## src/rtl/xalu_pkg.sv

```systemverilog
// Shared types and helpers for the nibble-serial ALU sequencer.
package xalu_pkg;

   typedef enum logic [2:0] {
      OP_ADD   = 3'd0,
      OP_AND   = 3'd1,
      OP_OR    = 3'd2,
      OP_XOR   = 3'd3,
      OP_PASSA = 3'd4,
      OP_PASSB = 3'd5,
      OP_SHR   = 3'd6,
      OP_SHL   = 3'd7
   } op_t;

   typedef enum logic [1:0] {
      ST_IDLE = 2'd0,
      ST_RUN  = 2'd1,
      ST_DONE = 2'd2
   } state_t;

   localparam int NIBBLES = 4;

   // Right shifts walk from the top nibble down so the carry flows toward bit 0.
   function automatic logic [1:0] nib_index(input op_t op, input logic [1:0] idx);
      return (op == OP_SHR) ? (2'd3 - idx) : idx;
   endfunction

   function automatic logic op_has_carry(input op_t op);
      return (op == OP_ADD) || (op == OP_SHL) || (op == OP_SHR);
   endfunction

endpackage

```

## src/rtl/xalu_nib_sel.sv

```systemverilog
// Nibble operand select, result nibble insert and carry-in routing for the slice.
module xalu_nib_sel
   import xalu_pkg::*;
(
   input  logic        run,
   input  op_t         op,
   input  logic        com,
   input  logic        cin,
   input  logic [15:0] a,
   input  logic [15:0] b,
   input  logic [15:0] result,
   input  logic [1:0]  idx,
   input  logic        carry,
   input  logic [3:0]  s_d,
   input  logic        s_co_left,
   input  logic        s_co_right,
   output logic [3:0]  s_a,
   output logic [3:0]  s_b,
   output logic [2:0]  s_f,
   output logic        s_com,
   output logic        s_ci_left,
   output logic        s_ci_right,
   output logic [15:0] result_next,
   output logic        carry_next
);

   logic [1:0] n;
   logic       carry_in;

   assign n        = nib_index(op, idx);
   assign carry_in = (idx == 2'd0) ? cin : carry;

   always_comb begin
      s_a        = 4'd0;
      s_b        = 4'd0;
      s_f        = 3'd0;
      s_com      = 1'b0;
      s_ci_left  = 1'b0;
      s_ci_right = 1'b0;
      if (run) begin
         s_a   = a[{n, 2'b00} +: 4];
         s_b   = b[{n, 2'b00} +: 4];
         s_f   = op;
         s_com = com;
         case (op)
            OP_ADD, OP_SHL: s_ci_right = carry_in;
            OP_SHR:         s_ci_left  = carry_in;
            default:        ;
         endcase
      end
   end

   assign carry_next = (op == OP_SHR) ? s_co_right : s_co_left;

   genvar gi;
   generate
      for (gi = 0; gi < NIBBLES; gi++) begin : g_ins
         assign result_next[gi*4 +: 4] = (n == 2'(gi)) ? s_d : result[gi*4 +: 4];
      end
   endgenerate

endmodule

```

## src/rtl/xalu_seq.sv

```systemverilog
// 16-bit ALU sequencer driving an external 4-bit slice over four nibble cycles.
// Optional signed-overflow flag for ADD enabled by defining XALU_SEQ_OVF_EN.
module xalu_seq
   import xalu_pkg::*;
(
   input  logic        clk,
   input  logic        rst,
   input  logic        start,
   input  logic [2:0]  op,
   input  logic        com,
   input  logic        cin,
   input  logic [15:0] a,
   input  logic [15:0] b,
   output logic        busy,
   output logic        done,
   output logic [15:0] result,
   output logic        cout,
   output logic        zero,
   output logic        neg_zero,
   output logic        equ,
   output logic        ovf,
   output logic [3:0]  s_a,
   output logic [3:0]  s_b,
   output logic [2:0]  s_f,
   output logic        s_com,
   output logic        s_ci_left,
   output logic        s_ci_right,
   input  logic [3:0]  s_d,
   input  logic        s_co_left,
   input  logic        s_co_right,
   input  logic        s_equ
);

   state_t      state_reg;
   op_t         op_reg;
   logic        com_reg, cin_reg, carry_reg, cout_reg, equ_reg;
   logic [1:0]  idx_reg;
   logic [15:0] a_reg, b_reg, result_reg, result_next;
   logic        carry_next, run, last;

   assign run  = (state_reg == ST_RUN);
   assign last = run && (idx_reg == 2'(NIBBLES - 1));

   xalu_nib_sel u_nib_sel (
      .run         (run),
      .op          (op_reg),
      .com         (com_reg),
      .cin         (cin_reg),
      .a           (a_reg),
      .b           (b_reg),
      .result      (result_reg),
      .idx         (idx_reg),
      .carry       (carry_reg),
      .s_d         (s_d),
      .s_co_left   (s_co_left),
      .s_co_right  (s_co_right),
      .s_a         (s_a),
      .s_b         (s_b),
      .s_f         (s_f),
      .s_com       (s_com),
      .s_ci_left   (s_ci_left),
      .s_ci_right  (s_ci_right),
      .result_next (result_next),
      .carry_next  (carry_next)
   );

   always_ff @(posedge clk) begin
      if (rst) begin
         state_reg  <= ST_IDLE;
         idx_reg    <= 2'd0;
         carry_reg  <= 1'b0;
         result_reg <= 16'd0;
         cout_reg   <= 1'b0;
         equ_reg    <= 1'b0;
         op_reg     <= OP_ADD;
         com_reg    <= 1'b0;
         cin_reg    <= 1'b0;
         a_reg      <= 16'd0;
         b_reg      <= 16'd0;
      end else begin
         case (state_reg)
            ST_IDLE: begin
               if (start) begin
                  op_reg    <= op_t'(op);
                  com_reg   <= com;
                  cin_reg   <= cin;
                  a_reg     <= a;
                  b_reg     <= b;
                  idx_reg   <= 2'd0;
                  carry_reg <= 1'b0;
                  equ_reg   <= 1'b1;
                  state_reg <= ST_RUN;
               end
            end
            ST_RUN: begin
               result_reg <= result_next;
               carry_reg  <= carry_next;
               equ_reg    <= equ_reg & s_equ;
               idx_reg    <= idx_reg + 2'd1;
               if (last) begin
                  state_reg <= ST_DONE;
                  cout_reg  <= op_has_carry(op_reg) ? carry_next : 1'b0;
               end
            end
            ST_DONE: state_reg <= ST_IDLE;
            default: state_reg <= ST_IDLE;
         endcase
      end
   end

`ifdef XALU_SEQ_OVF_EN
   logic ovf_reg;

   // Uses result_next so the flag lands together with the final nibble.
   always_ff @(posedge clk) begin
      if (rst) begin
         ovf_reg <= 1'b0;
      end else if (last) begin
         ovf_reg <= (op_reg == OP_ADD) && !com_reg && (a_reg[15] == b_reg[15])
                    && (result_next[15] != a_reg[15]);
      end
   end
   assign ovf = ovf_reg;
`else
   assign ovf = 1'b0;
`endif

   assign busy     = (state_reg != ST_IDLE);
   assign done     = (state_reg == ST_DONE);
   assign result   = result_reg;
   assign cout     = cout_reg;
   assign equ      = equ_reg;
   assign zero     = (result_reg == 16'h0000);
   assign neg_zero = (result_reg == 16'hFFFF);

endmodule
```

## config.mk

```make
export PLATFORM = asap7
export DESIGN_NAME = xalu_seq
export DESIGN_NICKNAME = d
export VERILOG_FILES = /design/src/rtl/xalu_pkg.sv /design/src/rtl/xalu_nib_sel.sv /design/src/rtl/xalu_seq.sv
export SDC_FILE = /design/constraint.sdc
export NUM_CORES = 1
export LEC_CHECK = 0
export ABC_AREA = 0
export BUFFER_PORTS_ARGS = -buffer_cell BUFx2_ASAP7_75t_R
export CORE_UTILIZATION = 55
export CORNER = WC
export DETAILED_ROUTE_END_ITERATION = 12
export MAX_ROUTING_LAYER = M5
export PLACE_DENSITY = 0.8
export SETUP_SLACK_MARGIN = 30.0
export SLEW_MARGIN = 20
export SYNTH_ARGS = -nofsm -noshare
export SYNTH_HDL_FRONTEND = slang
export SYNTH_SLANG_ARGS = --single-unit
```

## constraint.sdc

```tcl
# times in ps, capacitances in fF
create_clock -name clk -period 465 [get_ports clk]
set_input_delay 93 -clock clk [delete_from_list [all_inputs] [get_ports clk]]
set_output_delay 93 -clock clk [all_outputs]
set_load 0.5 [all_outputs]
```

==> run_results.csv, run 1 <==
group,metric,value,unit
status,status,"finished, violations left",
status,violations,"negative setup slack",
placed_design,gp_congestion,0.5871,
placed_design,dp_slack,4.583,ps
synth,syn_inst,346,
global_routing,first_global_vias,3252,
sta,rsz0062_at_grt,"true",
detailed_routing,m2Wirelength,370,µm
detailed_routing,drcViolationCount,0,
cts,cts_tree,"done",
cts,insertion_delay,95,ps
synth,synth_area_per_cell,0.1305,µm²
synth,synth-seq-area-share,38.73,%
global_routing,track_usage,12.70,%
sta,setup_slack,-95.33,ps
critical_path,critPathCaptureType,"primary output",
placed_design,hpwlAfterDp,674.6,µm
finish,nets,465,
synth,synth-seq-cells,60,
finish,seq_area,17.50,µm²
cts,htree_num_levels,3,
critical_path,cp-start-kind,"flop",
power_and_ir_drop,p_per_area,5985,nW/µm²
finish,final_cells,489,
run,cap_viol_max_count,0,
power_and_ir_drop,peakVddDrop,0.002011,V
detailed_routing,dr_wl_m3,491,µm
detailed_routing,routedWlPerCell,2.012,µm
synth,synth_area,45.17,µm²
finish,area_growth_syn_to_layout,24.92,%
die,start_util,56.22,%
cts,hold_buffers,0,
cts,cts_buffers,9,
global_routing,grt_overflow,0,
synth,synth_cell_types,31,
cts,cts_buffer_depth,2,
power_and_ir_drop,power_leakage,739.6,nW
finish,fillCellCount,435,
cts,clkTransAtPathRegs,53,ps
finish,mostFrequentLayoutCell,"BUFx2",
global_routing,grt_pass1_wl,1537,µm
sta,hold_violations,0,
sta,setup_tns,-766.1,ps
critical_path,critical_path_class,"reg2out",
detailed_routing,vias,3383,
sta,skew,8.961,ps
sta,max_slew_margin,56.33,%
synth,ys.warnings.count,1,
die,io_pins,84,
die,core_area,80.35,µm²
placed_design,port_buffers,82,
detailed_routing,ant_nets,0,
min_path,min_path_type,"in2reg",
cts,clock_sinks,60,
sta,fin_crit,560.3,ps
critical_path,worst_ep_arrival_time,467,ps
finish,layout_common_cells,"103 x BUFx2, 60 x DFFHQNx1, 40 x OA211x2",
sta,setup_violations,12,
die,fp.dieArea,122.4,µm²
detailed_routing,drt_iter0_drc,81,
synth,syn_nets,393,
die,die_y,11.06,µm
detailed_routing,via_per_inst,6.918,
cts,cts-root-buf,"BUFx2",
power_and_ir_drop,finalPower,0.0003377,W
critical_path,cp.required,372,ps
die,fp-row-count,33,
sta,maxSlewViolCount,0,
sta,tightestPinTransition,139.7,ps
sta,fmax,1.785,GHz
global_routing,grt_max_degree,42,
finish,multi_input_area,23.08,µm²
critical_path,regToRegSetupSlack,18,ps
die,die_x,11.06,µm
placed_design,dp_cells,451,
detailed_routing,wl_m4,85,µm
finish,antenna_cells,0,
sta,finalCritPeriodShare,120.5,%
detailed_routing,wl,984,µm
finish,drive_gt1_share,55.08,%
finish,final_util,70.22,%
critical_path,cp_max_fo,5,
detailed_routing,dr.pass1.iters,3,
[cells by family after synthesis]
logic type             Yosys count  share of synthesized area [%]
AO/OA/AOI/OAI                  107                          29.31
buffers and inverters           89                          13.75
flip-flops                      60                          38.73
other                            1                        0.09684
AND/OR/NAND/NOR                 89                          18.11
[worst max-delay path: stages, from the launching register on]
cell and delay [ps]:
DFFHQNx1 101, OR2x2 48, OR4x1 71, AO21x2 62, OAI22x1 30, AO21x1 32
BUFx3 25
[metal layers]
metal | track usage (%) | share of wire [%]
M4 | 4.501 | 8.6
M2 | 20.87 | 38
M6 | - | 0
M7 | - | 0
M5 | 3.106 | 3.7
M3 | 19.26 | 50
[power breakdown]
part	switching (W)	leakage, nW	internal (W)
clock	0.0000471	52.0	0.0000875
combinational	0.0000291	523	0.0000342
sequential	0.00000848	164	0.000131
total	0.0000847	740	0.000252
[cell type report]
class,instances,area share (%)
clock buffers,15,4.574
inverters,26,2.119
flip-flops and latches,60,31.01
multi-input cells,198,40.90
clock inverters,1,0.1292
tie cells,1,0.07752
well taps,66,3.411
repair buffers,122,17.78
[cells in the mapped netlist (all sizes together)]
| cell type | count | share of area [%] |
|---|---|---|
| AO22 | 1 | 0.29 |
| BUF | 63 | 11 |
| TIELO | 1 | 0.097 |
| OAI22 | 16 | 5.2 |
| AOI22 | 1 | 0.32 |
| INV | 26 | 2.6 |
| AOI21 | 2 | 0.52 |
| NOR2 | 14 | 2.8 |
| OR5 | 2 | 0.52 |
| AO21 | 22 | 4.3 |
| AOI221 | 12 | 5.4 |
| OR4 | 4 | 0.90 |
| OR3 | 2 | 0.39 |
| AND3 | 6 | 1.2 |
| DFFHQN | 60 | 39 |
| OA211 | 40 | 10 |
| AND4 | 5 | 1.1 |
| OR2 | 1 | 0.19 |
| AND2 | 8 | 1.7 |
| AND5 | 1 | 0.26 |
| NAND2 | 46 | 9.0 |
| OA21 | 13 | 2.9 |
[timing repair]
item,4_1_cts,5_1_grt
pin swaps,10,38
resized for setup,15,46
endpoints found under the setup margin,15,16
setup buffers,11,10
gates cloned,2,0
[through the flow]
| stage | hold slack (ps) | area (µm²) |
|---|---|---|
| after floorplan | 88.84 | 45.17 |
| after global placement | 93.60 | 49.75 |
| after detailed placement | 95.24 | 49.75 |
| after CTS | 35.89 | 53.79 |
| after global routing | 27.92 | 56.42 |
| final | 36.07 | 56.42 |
[final timing paths]
path              cells past startpoint                      start                      end
setup / recovery                      6    idx_reg[1]$_SDFFE_PP0P_                   s_a[0]
hold / removal                        3                        rst         equ$_SDFFE_PP0P_
setup reg to reg                      7  state_reg[1]$_SDFFE_PP0P_   op_reg[2]$_SDFFE_PP0P_
hold reg to reg                       1    result[11]$_SDFFE_PP0P_  result[11]$_SDFFE_PP0P_
No activity file was read; power rests on OpenSTA's default activity.
==> run 2, diff against run 1 <==
--- a/config.mk
+++ b/config.mk
@@ -17,3 +17,4 @@
 export SYNTH_ARGS = -nofsm -noshare
 export SYNTH_HDL_FRONTEND = slang
 export SYNTH_SLANG_ARGS = --single-unit
+export TNS_END_PERCENT = 30
==> constraint.sdc (replaced) <==
# times in ps, capacitances in fF
create_clock -name clk -period 465 [get_ports clk]
set_input_delay 23.25 -clock clk [delete_from_list [all_inputs] [get_ports clk]]
set_output_delay 23.25 -clock clk [all_outputs]
set_load 0.5 [all_outputs]
==> run_results.csv, run 2 (synthesized netlist as in run 1, its figures left out) <==
group,metric,value,unit
sta,maxSlewViolCount,0,
global_routing,grt_pass1_wl,1597,µm
critical_path,rr_worst_depth,7,
global_routing,grt_overflow,0,
critical_path,cp-start-kind,"flop",
global_routing,first_global_vias,3576,
power_and_ir_drop,peakVddDrop,0.001574,V
sta,tightestPinTransition,212.3,ps
placed_design,port_buffers,82,
min_path,hold_depth,3,
status,status,"finished, violations left",
die,fp-row-count,33,
finish,fillCellCount,446,
detailed_routing,dr_wl_m3,480,µm
detailed_routing,m2Wirelength,366,µm
cts,cts_tree,"done",
die,fp.dieArea,122.4,µm²
detailed_routing,drt_iter0_drc,70,
min_path,min_path_type,"in2reg",
sta,setup_slack,-19.83,ps
power_and_ir_drop,p_per_area,5018,nW/µm²
critical_path,cp_max_fo,5,
finish,seq_area,17.53,µm²
cts,cts-root-buf,"BUFx2",
finish,layout_common_cells,"177 x BUFx2, 58 x DFFHQNx1, 44 x NAND2x1",
sta,hold_violations,0,
sta,fin_crit,484.8,ps
sta,fmax,2.063,GHz
power_and_ir_drop,sw_frac_of_total,27.66,%
die,die_y,11.06,µm
min_path,min_to,"state_reg[1]$_SDFFE_PP0P_",
finish,finalInstanceArea,57.93,µm²
detailed_routing,vias,3639,
cts,insertion_delay,94,ps
sta,max_slew_margin,33.66,%
sta,skew,6.933,ps
power_and_ir_drop,power_switching,0.00008040,W
sta,finalCritPeriodShare,104.3,%
power_and_ir_drop,clock_power_share,29.9,%
detailed_routing,dr.pass1.iters,2,
critical_path,critPathMaxStageDelay,101,ps
finish,antenna_cells,0,
power_and_ir_drop,power_leakage,724.1,nW
cts,clkTransAtPathRegs,47,ps
critical_path,cp.required,442,ps
min_path,min-delay-start,"rst",
die,core_area,80.35,µm²
cts,cts_buffers,9,
detailed_routing,drcViolationCount,0,
global_routing,track_usage,13.00,%
placed_design,dp_slack,27.55,ps
placed_design,gp_congestion,0.6017,
detailed_routing,ant_nets,0,
power_and_ir_drop,pwr-share-seq,47.6,%
detailed_routing,wl,973,µm
die,start_util,56.22,%
critical_path,regToRegSetupSlack,62,ps
die,io_pins,84,
cts,clock_sinks,60,
critical_path,critical_path_class,"reg2out",
critical_path,r2r_start,"idx_reg[1]$_SDFFE_PP0P_",
run,cap_viol_max_count,0,
cts,htree_num_levels,3,
die,die_x,11.06,µm
detailed_routing,wl_m4,91,µm
finish,drive_gt1_share,56.49,%
power_and_ir_drop,p_int,0.0002095,W
cts,cts_buffer_depth,2,
sta,setup_violations,8,
finish,multi_input_area,21.77,µm²
detailed_routing,via_per_inst,6.604,
global_routing,grt_max_degree,48,
power_and_ir_drop,finalPower,0.0002907,W
placed_design,placed_area,48.61,µm²
critical_path,path_cells,"OR2x2 -> OR4x1 -> AO21x2 -> OAI22x1 -> AO21x1 -> BUFx3",
sta,rsz0062_at_grt,"true",
finish,area_growth_syn_to_layout,28.24,%
status,violations,"negative setup slack",
placed_design,hpwlAfterDp,629.1,µm
detailed_routing,routedWlPerCell,1.766,µm
finish,nets,527,
critical_path,critPathCaptureType,"primary output",
critical_path,crit_slowest_cell,"DFFHQNx1",
finish,mostFrequentLayoutCell,"BUFx2",
critical_path,worst_ep_arrival_time,462,ps
finish,final_util,72.09,%
power_and_ir_drop,p_comb_share,22.6,%
critical_path,regToRegEndpoint,"result[5]$_SDFFE_PP0P_",
sta,whs,7.191,ps
## run 2: cell count changes in the layout (fill, tap and decap cells not counted), moves of 3 or more
cell	change
NAND2x2	-21
BUFx2	+74
NAND2x1	+21
BUFx3	-8
BUFx24	-3
## run 2: area by class of cell
class	instances	share of cell area, %
Clock buffer	14	2.517
Clock inverter	2	0.2517
Inverter	26	2.064
Multi-Input combinational cell	198	37.58
Sequential cell	60	30.25
Tap cell	66	3.322
Tie cell	1	0.07551
Timing Repair Buffer	184	23.94
## run 2: worst max-delay path by stage
stage	startpoint	endpoint	slack (ps)	cells after the start
global route	idx_reg[0]$_SDFFE_PP0P_	s_b[2]	-38	8
CTS	idx_reg[0]$_SDFFE_PP0P_	s_b[2]	-10	6
global placement	op_reg[2]$_SDFFE_PP0P_	s_b[3]	40	6
finish	idx_reg[1]$_SDFFE_PP0P_	s_b[2]	-20	6
detailed placement	op_reg[2]$_SDFFE_PP0P_	s_b[2]	28	6
floorplan	idx_reg[1]$_SDFFE_PP0P_	s_a[0]	101	7
## run 2: timing repair
item / 4_1_cts / 5_1_grt
endpoints found under the hold margin: 56 / 4
hold buffers: 76 / 4
setup buffers: 15 / 0
pin swaps: 7 / 10
resized for setup: 14 / 6
gates cloned: 2 / 0
setup endpoints to repair: 10 / 11
## run 2: per-layer routing
layer	share of wire (%)	global-route usage [%]	vias up
M3	49	20.58	220
M2	38	21.27	1925
M5	3.5	3.072	0
M1	-	-	1446
M6	0	-	0
M7	0	-	-
M4	9.4	3.679	48
## run 2: power by group through the flow
| stage | Combinational (W) | Sequential, W | Clock, W |
|---|---|---|---|
| after floorplan | 0.0000481 | 0.000142 | 0 |
| after global placement | 0.0000515 | 0.000143 | 0 |
| after detailed placement | 0.0000518 | 0.000144 | 0 |
| after CTS | 0.0000644 | 0.000138 | 0.0000859 |
| after global routing | 0.0000689 | 0.000139 | 0.0000905 |
| final | 0.0000656 | 0.000138 | 0.0000868 |
## run 2: through the flow
step | std cells | TNS [ps]
after detailed placement | 438 | 0
after global routing | 551 | -246.6
after floorplan | 346 | 0
after CTS | 547 | -64.67
final | 551 | -111.5
after global placement | 438 | 0
## run 2: critical path, delay by kind of cell, from the launching register on
kind	cells	cell delay (ps)
flops	1	101
buf+inv	1	26
compound gates	3	122
simple gates	2	115
==> run 3, diff against run 2 <==
--- a/config.mk
+++ b/config.mk
@@ -7,11 +7,12 @@
 export LEC_CHECK = 0
 export ABC_AREA = 0
 export BUFFER_PORTS_ARGS = -buffer_cell BUFx2_ASAP7_75t_R
-export CORE_UTILIZATION = 55
+export CORE_UTILIZATION = 56
 export CORNER = WC
+export CTS_BUF_LIST = BUFx2_ASAP7_75t_R BUFx4_ASAP7_75t_R BUFx8_ASAP7_75t_R
 export DETAILED_ROUTE_END_ITERATION = 12
 export MAX_ROUTING_LAYER = M5
-export PLACE_DENSITY = 0.8
+export PLACE_DENSITY = 0.81
 export SETUP_SLACK_MARGIN = 30.0
 export SLEW_MARGIN = 20
 export SYNTH_ARGS = -nofsm -noshare
==> run_results.csv, run 3 (synthesized netlist as in run 1, its figures left out) <==
group,metric,value,unit
critical_path,crit_buf_inv,3,
status,violations,"negative setup slack",
sta,setup_violations,8,
cts,clkTransAtPathRegs,47,ps
critical_path,worst_ep_arrival_time,469,ps
cts,insertion_delay,93,ps
critical_path,regToRegEndpoint,"result[9]$_SDFFE_PP0P_",
sta,setup_slack,-27.55,ps
power_and_ir_drop,peakVddDrop,0.001636,V
sta,rsz0062_at_grt,"true",
placed_design,port_buffers,82,
global_routing,grt_max_degree,47,
finish,nets,529,
power_and_ir_drop,power_leakage,722.3,nW
detailed_routing,routedWlPerCell,1.799,µm
sta,skew,8.524,ps
detailed_routing,ant_nets,0,
critical_path,r2r_start,"op_reg[2]$_SDFFE_PP0P_",
sta,hold_violations,0,
critical_path,crit_family,"buffers and inverters",
critical_path,cp-start-kind,"flop",
finish,layout_common_cells,"178 x BUFx2, 59 x DFFHQNx1, 44 x NAND2x1",
die,io_pins,84,
critical_path,critPathCaptureType,"primary output",
placed_design,gp_congestion,0.6137,
sta,fin_crit,492.6,ps
finish,area_growth_syn_to_layout,27.99,%
min_path,min_to,"state_reg[1]$_SDFFE_PP0P_",
finish,final_cells,551,
cts,cts_tree,"done",
finish,final_util,75.09,%
run,cap_viol_max_count,0,
die,die_x,10.98,µm
detailed_routing,via_per_inst,6.681,
finish,drive_gt1_share,56.47,%
critical_path,crit_slowest_cell,"DFFHQNx1",
detailed_routing,dr.pass1.iters,4,
sta,finalCritPeriodShare,105.9,%
critical_path,regToRegSetupSlack,53,ps
sta,max_slew_margin,37.83,%
sta,maxSlewViolCount,0,
cts,htree_num_levels,3,
die,core_area,76.98,µm²
sta,fmax,2.030,GHz
finish,mostFrequentLayoutCell,"BUFx2",
die,die_y,10.98,µm
die,fp.dieArea,120.6,µm²
global_routing,grt_overflow,0,
placed_design,dp_cells,438,
min_path,hold_depth,3,
placed_design,hpwlAfterDp,627,µm
detailed_routing,wl,991,µm
global_routing,track_usage,13.21,%
detailed_routing,drt_iter0_drc,67,
detailed_routing,vias,3681,
critical_path,cp_max_fo,8,
global_routing,first_global_vias,3541,
critical_path,cpMostUsedCell,"BUFx3",
power_and_ir_drop,p_per_area,4764,nW/µm²
cts,clock_sinks,60,
cts,cts_buffers,9,
critical_path,rr_worst_depth,6,
sta,whs,9.197,ps
status,status,"finished, violations left",
cts,cts-root-buf,"BUFx2",
finish,antenna_cells,0,
die,start_util,58.67,%
critical_path,critPathMaxStageDelay,92,ps
die,fp-row-count,32,
sta,tightestPinTransition,199.0,ps
min_path,min-delay-start,"rst",
critical_path,path_cells,"BUFx3 -> NOR2x2 -> AND4x1 -> AOI21x1 -> BUFx6f -> OAI22x1 -> AO21x1 -> BUFx3",
global_routing,grt_pass1_wl,1614,µm
min_path,min_path_type,"in2reg",
detailed_routing,drcViolationCount,0,
critical_path,critical_path_class,"reg2out",
cts,cts_buffer_depth,2,
critical_path,cp.required,442,ps
-- run 3: cell types whose count changed in the layout (fill, tap and decap cells not counted) --
cell and change:
DFFHQNx1 +1, BUFx10 -3, INVx4 +1, BUFx6f +1
BUFx3 +1, BUFx8 +1, AND2x2 -1, BUFx2 +1
BUFx4f -1, DFFHQNx2 -1, INVx2 +1, AND2x4 +1
-- run 3: per-stage QoR --
stage	power, W	TNS, ps	cell area (µm²)	setup WS, ps
after global placement	0.0001952	0	48.77	49.18
final	0.0002754	-187.5	57.81	-27.55
after global routing	0.0002826	-325.4	57.81	-42.90
after floorplan	0.0001901	0	45.17	100.9
after detailed placement	0.0001957	0	48.77	38.45
after CTS	0.0002724	-122.4	57.07	-15.81
-- run 3: per-layer routing --
layer	routed length (µm)	track usage, %
M2	379	22.15
M3	491	20.90
M4	86	3.006
M5	34	3.258
M6	0	-
M7	0	-
-- run 3: where the power goes --
| group | leakage (nW) | total (W) | internal (W) | switching (W) |
|---|---|---|---|---|
| Combinational | 540 | 0.0000666 | 0.0000370 | 0.0000291 |
| Sequential | 165 | 0.000138 | 0.000131 | 0.00000744 |
| Clock | 17.9 | 0.0000706 | 0.0000268 | 0.0000438 |
| Total | 722 | 0.000275 | 0.000194 | 0.0000804 |
-- run 3: final cells by class --
cell class	count	area [µm²]
clock inverters	4	0.2916
tie cells	1	0.04374
repair buffers	186	14.10
multi-input cells	198	21.83
flip-flops and latches	60	17.51
inverters	26	1.196
clock buffers	12	0.9769
fillers	396	19.17
well taps	64	1.866
-- run 3: worst max-delay path by stage --
stage          cells after the start  endpoint                     from  slack [ps]
5_1_grt                            8    s_b[1]   op_reg[1]$_SDFFE_PP0P_         -43
2_1_floorplan                      7    s_a[0]  idx_reg[1]$_SDFFE_PP0P_         101
3_5_place_dp                       6    s_a[2]   op_reg[2]$_SDFFE_PP0P_          38
3_3_place_gp                       6    s_b[2]   op_reg[2]$_SDFFE_PP0P_          49
6_report                           8    s_b[1]   op_reg[1]$_SDFFE_PP0P_         -28
4_1_cts                            6    s_a[1]  idx_reg[0]$_SDFFE_PP0P_         -16
-- run 3: tightest hold or removal path: stages --
cell and delay [ps]:
BUFx2 19, BUFx2 53, NOR2x1 31
-- run 3: what timing repair did --
action                                  CTS  global route
gates cloned                              2             0
pin swaps                                 5             9
endpoints found under the setup margin   10            12
hold buffers                             77             4
resized for setup                         8            14
endpoints found under the hold margin    56             4
setup buffers                            12             2
